### src/rtl/time_set_ctrl.sv
// Clock time-of-day keeper with button-driven set modes (hour, minute, day) and idle timeout.
// Optional build macro AUTO_REPEAT_EN adds auto-repeat while btn_inc is held in a set state.
module time_set_ctrl #(
    parameter int unsigned TIMEOUT    = 30,
    parameter int unsigned REPEAT_DLY = 2
) (
    input  logic       clk,
    input  logic       rst_n,
    input  logic       tick_1hz,
    input  logic       btn_mode,
    input  logic       btn_inc,
    output logic [5:0] sec,
    output logic [5:0] min,
    output logic [4:0] hour,
    output logic       count_day,
    output logic       set_day,
    output logic [1:0] mode,
    output logic       blink
);

    typedef enum logic [1:0] {
        RUN      = 2'd0,
        SET_HOUR = 2'd1,
        SET_MIN  = 2'd2,
        SET_DAY  = 2'd3
    } mode_e;

    if (TIMEOUT < 2 || TIMEOUT > 255 || REPEAT_DLY < 1 || REPEAT_DLY > 15) begin : g_bad_param
        $error("time_set_ctrl: TIMEOUT or REPEAT_DLY out of range");
    end

    localparam logic [7:0] IDLE_LAST = 8'(TIMEOUT - 1);

    mode_e      state_q, state_d;
    logic [5:0] sec_q, sec_d;
    logic [5:0] min_q, min_d;
    logic [4:0] hour_q, hour_d;
    logic       count_day_q, count_day_d;
    logic       set_day_q, set_day_d;
    logic       blink_q, blink_d;
    logic [7:0] idle_q, idle_d;
    logic       mode_prev_q, mode_prev_d;
    logic       inc_prev_q, inc_prev_d;

    logic mode_edge, inc_edge, inc_evt, activity;

    assign mode_edge = btn_mode & ~mode_prev_q;
    assign inc_edge  = btn_inc & ~inc_prev_q;

`ifdef AUTO_REPEAT_EN
    localparam logic [3:0] RPT_LAST = 4'(REPEAT_DLY);

    logic [3:0] rpt_q, rpt_d;
    logic       rpt_evt, inc_held;

    // Holding counts ticks up to RPT_LAST, after which every tick yields one extra inc.
    always_comb begin
        inc_held = btn_inc & inc_prev_q;
        rpt_d    = rpt_q;
        rpt_evt  = 1'b0;
        if (state_q == RUN || !inc_held || mode_edge) begin
            rpt_d = 4'd0;
        end else if (tick_1hz) begin
            if (rpt_q == RPT_LAST) rpt_evt = 1'b1;
            else rpt_d = rpt_q + 4'd1;
        end
    end

    always_ff @(posedge clk) begin
        if (rst_n) rpt_q <= 4'd0;
        else rpt_q <= rpt_d;
    end

    assign inc_evt  = inc_edge | rpt_evt;
    assign activity = mode_edge | inc_edge | inc_held;
`else
    assign inc_evt  = inc_edge;
    assign activity = mode_edge | inc_edge;
`endif

    // Mode edge has priority over everything, so a simultaneous inc is dropped.
    always_comb begin
        state_d     = state_q;
        sec_d       = sec_q;
        min_d       = min_q;
        hour_d      = hour_q;
        count_day_d = 1'b0;
        set_day_d   = 1'b0;
        blink_d     = blink_q;
        idle_d      = idle_q;
        mode_prev_d = btn_mode;
        inc_prev_d  = btn_inc;

        if (mode_edge) begin
            state_d = mode_e'(state_q + 2'd1);
            blink_d = 1'b0;
            idle_d  = 8'd0;
            if (state_q == RUN) sec_d = 6'd0;
        end else if (state_q == RUN) begin
            blink_d = 1'b0;
            idle_d  = 8'd0;
            if (tick_1hz) begin
                if (sec_q == 6'd59) begin
                    sec_d = 6'd0;
                    if (min_q == 6'd59) begin
                        min_d = 6'd0;
                        if (hour_q == 5'd23) begin
                            hour_d      = 5'd0;
                            count_day_d = 1'b1;
                        end else begin
                            hour_d = hour_q + 5'd1;
                        end
                    end else begin
                        min_d = min_q + 6'd1;
                    end
                end else begin
                    sec_d = sec_q + 6'd1;
                end
            end
        end else if (tick_1hz && !activity && idle_q == IDLE_LAST) begin
            state_d = RUN;
            blink_d = 1'b0;
            idle_d  = 8'd0;
        end else begin
            if (activity) idle_d = 8'd0;
            else if (tick_1hz) idle_d = idle_q + 8'd1;
            if (tick_1hz) blink_d = ~blink_q;
            if (inc_evt) begin
                case (state_q)
                    SET_HOUR: hour_d = (hour_q == 5'd23) ? 5'd0 : hour_q + 5'd1;
                    SET_MIN:  min_d  = (min_q == 6'd59) ? 6'd0 : min_q + 6'd1;
                    SET_DAY:  set_day_d = 1'b1;
                    default:  ;
                endcase
            end
        end
    end

    always_ff @(posedge clk) begin
        if (rst_n) begin
            state_q     <= RUN;
            sec_q       <= 6'd0;
            min_q       <= 6'd0;
            hour_q      <= 5'd0;
            count_day_q <= 1'b0;
            set_day_q   <= 1'b0;
            blink_q     <= 1'b0;
            idle_q      <= 8'd0;
            mode_prev_q <= 1'b0;
            inc_prev_q  <= 1'b0;
        end else begin
            state_q     <= state_d;
            sec_q       <= sec_d;
            min_q       <= min_d;
            hour_q      <= hour_d;
            count_day_q <= count_day_d;
            set_day_q   <= set_day_d;
            blink_q     <= blink_d;
            idle_q      <= idle_d;
            mode_prev_q <= mode_prev_d;
            inc_prev_q  <= inc_prev_d;
        end
    end

    assign sec       = sec_q;
    assign min       = min_q;
    assign hour      = hour_q;
    assign count_day = count_day_q;
    assign set_day   = set_day_q;
    assign mode      = state_q;
    assign blink     = blink_q;

endmodule

### config.mk
export PLATFORM = asap7
export DESIGN_NAME = time_set_ctrl
export DESIGN_NICKNAME = d
export VERILOG_FILES = /design/src/rtl/time_set_ctrl.sv
export SDC_FILE = /design/constraint.sdc
export NUM_CORES = 1
export LEC_CHECK = 0
export ABC_AREA = 1
export BUFFER_PORTS_ARGS = -buffer_cell BUFx2_ASAP7_75t_R
export CAP_MARGIN = 20
export CORE_UTILIZATION = 50
export CORNER = BC
export CTS_CLUSTER_DIAMETER = 8
export CTS_CLUSTER_SIZE = 10
export DETAILED_ROUTE_END_ITERATION = 12
export PLACE_DENSITY = 0.72
export REMOVE_ABC_BUFFERS = 1
export SLEW_MARGIN = 20
export SYNTH_ARGS = -nofsm -noshare
export SYNTH_HDL_FRONTEND = slang
export SYNTH_SLANG_ARGS = --single-unit
### constraint.sdc
# times in ps, capacitances in fF
create_clock -name clk -period 180 [get_ports clk]
set_input_delay 27 -clock clk [delete_from_list [all_inputs] [get_ports clk]]
set_output_delay 27 -clock clk [all_outputs]
set_load 0.5 [all_outputs]
==> results of run 1 <==
kinds of logic (layout without fill, tap and decap cells):
logic type	after synthesis	in the layout	synth area share, %
AOI/OAI and AO/OA	45	45	17.2
xor gates and xnor gates	3	3	1.77
and+or+nand+nor	99	99	37.6
buffers and inverters	44	92	9.08
DFF	32	32	34.4
critical path: stages, from the launching register on:
cell and delay, ps:
DFFHQNx2_ASAP7_75t_R 54, NAND2x2_ASAP7_75t_R 21, NAND2x1_ASAP7_75t_R 11, AO21x2_ASAP7_75t_R 24
NOR2x2_ASAP7_75t_R 20, AND2x2_ASAP7_75t_R 20, OA21x2_ASAP7_75t_R 15
sequential cells by signal, summed over array words and instances (netlist names):
signal	flops
blink	1
count_day	1
hour	5
idle_q	8
inc_prev_q	1
min	6
mode	2
mode_prev_q	1
sec	6
set_day	1
final cells by class:
| type | count | area [um^2] |
|---|---|---|
| Fill cell | 304 | 18.8 |
| Multi-Input combinational cell | 147 | 15.4 |
| Sequential cell | 32 | 9.35 |
| Timing Repair Buffer | 45 | 3.54 |
| Inverter | 40 | 1.91 |
| Tap cell | 52 | 1.52 |
| Clock buffer | 7 | 0.671 |
how the worst max path moves through the flow:
stage / from / to / slack (ps)
6_report: mode[1] / min[5] / 5
5_1_grt: sec[3] / min[5] / 0.8
4_1_cts: mode[1] / min[5] / 5
3_5_place_dp: mode[1] / min[5] / 3
3_3_place_gp: mode[1] / min[5] / 3
2_1_floorplan: mode[0] / min[5] / -6
power by group:
part,internal (W),switching (W),total (W)
sequential,0.000272,0.00000515,0.000278
combinational,0.0000348,0.0000469,0.0000816
clock,0.0000818,0.0000890,0.000171
synthesized netlist by cell type (all sizes together), types with 2 or more instances:
cell    count  share of area, %
AND3       12               3.9
XOR2        3               1.8
DFFHQN     32                34
OA21        4               1.5
AND2       12               3.9
NOR2       33                13
OAI21       7               3.0
OA211       2              0.86
AOI21      12               5.2
INV        40               7.0
NAND2      28                10
NAND3       6               3.5
BUF         4               2.0
AO21       20               6.7
OR4         3               1.1
per-stage QoR:
stage          setup TNS (ps)  std cells
2_1_floorplan           -25.3        219
3_3_place_gp                0        315
3_5_place_dp                0        315
4_1_cts                     0        322
5_1_grt                     0        323
6_report                    0        323
layer usage:
| layer | part of all wire, % | routed length, um | GRT usage, % | up-vias |
|---|---|---|---|---|
| M1 | - | - | - | 798 |
| M2 | 41 | 171 | 13.6 | 966 |
| M3 | 47 | 195 | 12.6 | 74 |
| M4 | 8.2 | 34 | 2.39 | 21 |
| M5 | 3.4 | 14 | 2.30 | 0 |
| M6 | 0 | 0 | 0 | 0 |
| M7 | 0 | 0 | 0 | - |
what timing repair did:
action / in CTS / in global routing
resized for setup: 0 / 1
setup endpoints to repair: 0 / 1
endpoints found under the hold margin: 0 / 1
hold buffers: 0 / 1
==> results.md, run 1 <==
Status
- **status** finished, final reports clean

Global route
- **first-pass GRT wire length** 734 um
- **sum of overflow across all layers after global routing** 0
- **largest net degree at the start of global routing** 14
- **number of global-route vias before repair** 1800
- **All-Layer GR Usage** 6.35%

Hold path
- **launch instance of the worst min-delay path** btn_mode
- **count of cells along the worst hold path** 2
- **Worst Hold Endpoint** mode_prev_q
- **class of the most critical hold timing path** input pin to flop

Die
- **number of top-level pins** 27
- **effective utilization at floorplan** 53.0%
- **Die Wd** 9.37 um
- **floorplan core area** 51.2 um^2
- **area enclosed by the die boundary** 87.8 um^2
- **height of the die** 9.37 um
- **row cnt** 26

Timing
- **worst-case headroom to the max-slew limit** 88.0%
- **final number of setup-violating endpoints** 0
- **Max Fclk** 5730 MHz
- **Post-Route Hold Slack** 2.30 ps
- **Final Worst Setup Slack** 5.49 ps
- **Final Skew** 2.79 ps
- **RSZ-0062 raised after global routing** no
- **Final Critical Period** 175 ps
- **worst slew pin tran** 38.3 ps
- **final critical-path share of the clock period** 96.9%
- **hold violation total from the final report** 0
- **max-slew violations** 0

Run
- **number of maximum-capacitance violations** 0

Placement
- **quantity of I/O buffers inserted on ports** 26
- **cell area after placement** 31.6 um^2
- **pre-CTS setup slack** 2.54 ps
- **placer congestion estimate** 0.501
- **hpwl dp** 337 um

Synth
- **average cell area after synthesis** 0.122 um^2
- **Cell Area, Synth** 27.1 um^2
- **Async S/R FF share, synth** 0%
- **unique cell type count in the Yosys netlist** 27
- **post-synthesis sequential element count** 32
- **Yosys warnings** 1
- **commonest register cell after synthesis** DFFHQNx1_ASAP7_75t_R
- **number of standard cells after synthesis** 223
- **post-synthesis sequential area ratio** 34.4%

CTS
- **Setup Buffers After CTS** 0
- **maximum clock path buffer count** 2
- **H-tree level count** 2
- **clock tree root buffer cell** BUFx2_ASAP7_75t_R
- **clock-pin slew on the worst setup and hold paths** 21 ps
- **worst skew pair latency** 37 ps
- **CTS tree** built
- **number of CTS-inserted buffers** 5
- **CTS sink cnt** 32

Final layout
- **most common cell after layout, fill and taps aside** INVx1_ASAP7_75t_R
- **share of cells above drive strength 1** 37.3%
- **fin area** 32.3 um^2
- **number of diodes** 0
- **share of the core filled with cells in the final layout** 63.2%
- **area overhead of the layout relative to synthesis** 19.1%
- **Final Net Count** 276
- **most used cells in the layout excluding fill and tap cells** INVx1_ASAP7_75t_R, BUFx2_ASAP7_75t_R, DFFHQNx1_ASAP7_75t_R

Drt
- **remaining routing DRC violations** 0
- **vias per inst** 5.76
- **Avg WL per Cell** 1.29 um
- **first drt pass iteration count** 4
- **post-detailed-routing wire length** 416 um
- **routed via count** 1859
- **antenna viol nets, final** 0
- **drt first-iter violations** 25

Pwr
- **Pleak** 20.6 nW
- **maximum vdd drop** 3.94 mV
- **post-layout total power** 0.000530 W
- **P per Cell Area** 16400 nW/um^2

Worst setup path
- **Max FO, Critical Path** 11
- **required time of the critical path** 210 ps
- **start of the worst register-to-register path** mode[1]
- **arrival time at the worst endpoint** 204 ps
- **FF-to-FF End** min[5]
- **capturing element type of the critical path** flop
- **critical path class** flop to flop
- **number of cells traversed by the worst register-to-register path** 6
- **kind of start point of the critical path** flop
- **Register-to-Register Setup Slack** 5 ps

No activity file was read; power rests on OpenSTA's default activity.
==> run 2, diff against run 1 <==
MAX_ROUTING_LAYER = M5   (was default)
==> results.md, run 2 (synthesized netlist as in run 1, its figures left out) <==
Timing
- **Final Critical Period** 175 ps, +0.475 ps
- **Max Fclk** 5710 MHz, -0.27%
- **max-slew violations** 0, unchanged
- **total negative setup slack** 0 ps, unchanged
- **final critical-path share of the clock period** 97.2%, +0.26 points
- **Post-Route Hold Slack** 2.19 ps, -0.117 ps
- **worst slew pin tran** 37.9 ps, -0.426 ps
- **worst-case headroom to the max-slew limit** 88.2%, +0.13 points
- **RSZ-0062 raised after global routing** no
- **final number of setup-violating endpoints** 0, unchanged
- **Final Skew** 2.64 ps, -0.156 ps
- **hold violation total from the final report** 0, unchanged

Drt
- **antenna viol nets, final** 0, unchanged
- **Avg WL per Cell** 1.30 um, +0.65%
- **routed via count** 1826, -1.8%
- **M3 WL** 198 um, +1.5%
- **M4 WL post-DR** 24 um, -29%
- **remaining routing DRC violations** 0, unchanged
- **first drt pass iteration count** 2, -2
- **post-detailed-routing wire length** 420 um, +0.96%
- **vias per inst** 5.64, -2.1%
- **drt first-iter violations** 20, -20%
- **Routed M2 length** 182 um, +6.4%

Pwr
- **P per Cell Area** 15900 nW/um^2, -2.9%
- **design internal power** 0.000372 W, -4.4%
- **post-layout total power** 0.000514 W, -3.0%
- **net load switching power** 0.000142 W, +0.85%
- **maximum vdd drop** 4.02 mV, +1.9%
- **combinational share of power** 15.9%, +0.5 points
- **switching share of power** 27.7%, +1.1 points
- **Pleak** 20.5 nW, -0.47%
- **Clk pwr share** 30.1%, -2.1 points
- **share of total power in sequential cells** 54.0%, +1.6 points

Placement
- **cell area after placement** 31.6 um^2, unchanged
- **placer congestion estimate** 0.555, +11%
- **hpwl dp** 343 um, +2.0%
- **quantity of I/O buffers inserted on ports** 26, unchanged

CTS
- **number of CTS-inserted buffers** 5, unchanged
- **H-tree level count** 2, unchanged
- **clock-pin slew on the worst setup and hold paths** 21 ps, about the same
- **maximum clock path buffer count** 2, unchanged
- **clock tree root buffer cell** BUFx2_ASAP7_75t_R
- **Setup Buffers After CTS** 0, unchanged
- **worst skew pair latency** 37 ps, about the same
- **CTS sink cnt** 32, unchanged
- **CTS tree** built

Die
- **number of top-level pins** 27, unchanged
- **Die Wd** 9.37 um, unchanged
- **area enclosed by the die boundary** 87.8 um^2, unchanged
- **row cnt** 26, unchanged
- **effective utilization at floorplan** 53.0%, unchanged
- **floorplan core area** 51.2 um^2, unchanged
- **height of the die** 9.37 um, unchanged

Worst setup path
- **Register-to-Register Setup Slack** 5 ps, about the same
- **Max FO, Critical Path** 11, unchanged
- **capturing element type of the critical path** flop
- **critical path class** flop to flop
- **arrival time at the worst endpoint** 205 ps, about the same
- **Largest stage delay, worst path** 54 ps, about the same
- **kind of start point of the critical path** flop
- **required time of the critical path** 210 ps, about the same
- **cell with the largest stage delay on the worst path** DFFHQNx2_ASAP7_75t_R
- **cell-by-cell listing of the critical path** NAND2x2 -> NAND2x1 -> AO21x2 -> NOR2x2 -> AND2x2 -> OA21x2
- **number of cells traversed by the worst register-to-register path** 6, unchanged

Final layout
- **multi-input gate area in the final layout** 15.4 um^2, unchanged
- **most used cells in the layout excluding fill and tap cells** INVx1_ASAP7_75t_R, BUFx2_ASAP7_75t_R, DFFHQNx1_ASAP7_75t_R
- **count of fill cells added during filler insertion** 318, +4.6%
- **fin area** 32.3 um^2, -0.14%
- **Final Net Count** 276, unchanged
- **share of cells above drive strength 1** 37.5%, +0.23 points
- **area taken by flip-flops and latches** 9.35 um^2, unchanged
- **number of diodes** 0, unchanged
- **area overhead of the layout relative to synthesis** 19.0%
- **most flop-heavy register** idle_q
- **flip-flop count of the largest register, all copies and words added** 8, unchanged
- **share of the core filled with cells in the final layout** 63.1%, -0.086 points

Global route
- **sum of overflow across all layers after global routing** 0, unchanged
- **first-pass GRT wire length** 742 um, +1.1%
- **All-Layer GR Usage** 8.49%, +2.1 points
- **largest net degree at the start of global routing** 14, unchanged
- **number of global-route vias before repair** 1819, +1.1%

Status
- **status** finished, final reports clean

Hold path
- **class of the most critical hold timing path** input pin to flop
- **count of cells along the worst hold path** 2, unchanged

Run
- **number of maximum-capacitance violations** 0, unchanged

run 2: final timing paths:
kind / from / end
setup reg to reg: mode[1] / min[5]
hold reg to reg: hour[2] / hour[2]
hold / removal: btn_mode / mode_prev_q
setup / recovery: mode[1] / min[5]
run 2: repair_timing:
action,4_1_cts,5_1_grt
endpoints found under the setup margin,0,1
hold buffers,1,0
hold endpoints to repair,1,0
gates resized for setup,0,1
run 2: worst max-delay path: cells and delay by family (launching register included):
kind             cells  cell delay, ps
AND/OR/NAND/NOR      4              73
flip-flops           1              54
AO/OA/AOI/OAI        2              39
run 2: through the flow:
stage	worst slack, ps	instances
6_report	5.02	324
5_1_grt	2.87	324
4_1_cts	4.11	324
3_5_place_dp	1.71	315
3_3_place_gp	3.47	315
2_1_floorplan	-6.19	219
run 2: layout make-up:
cell class / count / area share, %
multi-input combinational: 147 / 47.5
sequential: 32 / 28.9
timing repair buffer: 45 / 11.0
inverter: 40 / 5.91
tap: 52 / 4.70
clock buffer: 8 / 1.94
run 2: routing by layer:
layer	global-route usage [%]	vias to the layer above	part of all wire, %
M7	-	-	0
M6	-	0	0
M5	2.50	0	3.3
M4	2.34	20	5.7
M3	13.1	67	47
M2	13.8	940	43
M1	-	799	-
run 2: power groups by stage:
stage,sequential (W),clock (W),combinational (W)
after floorplan,0.000289,0,0.0000570
after global placement,0.000288,0,0.0000812
after detailed placement,0.000288,0,0.0000816
after CTS,0.000277,0.000158,0.0000822
after global routing,0.000278,0.000164,0.0000856
final,0.000277,0.000155,0.0000817
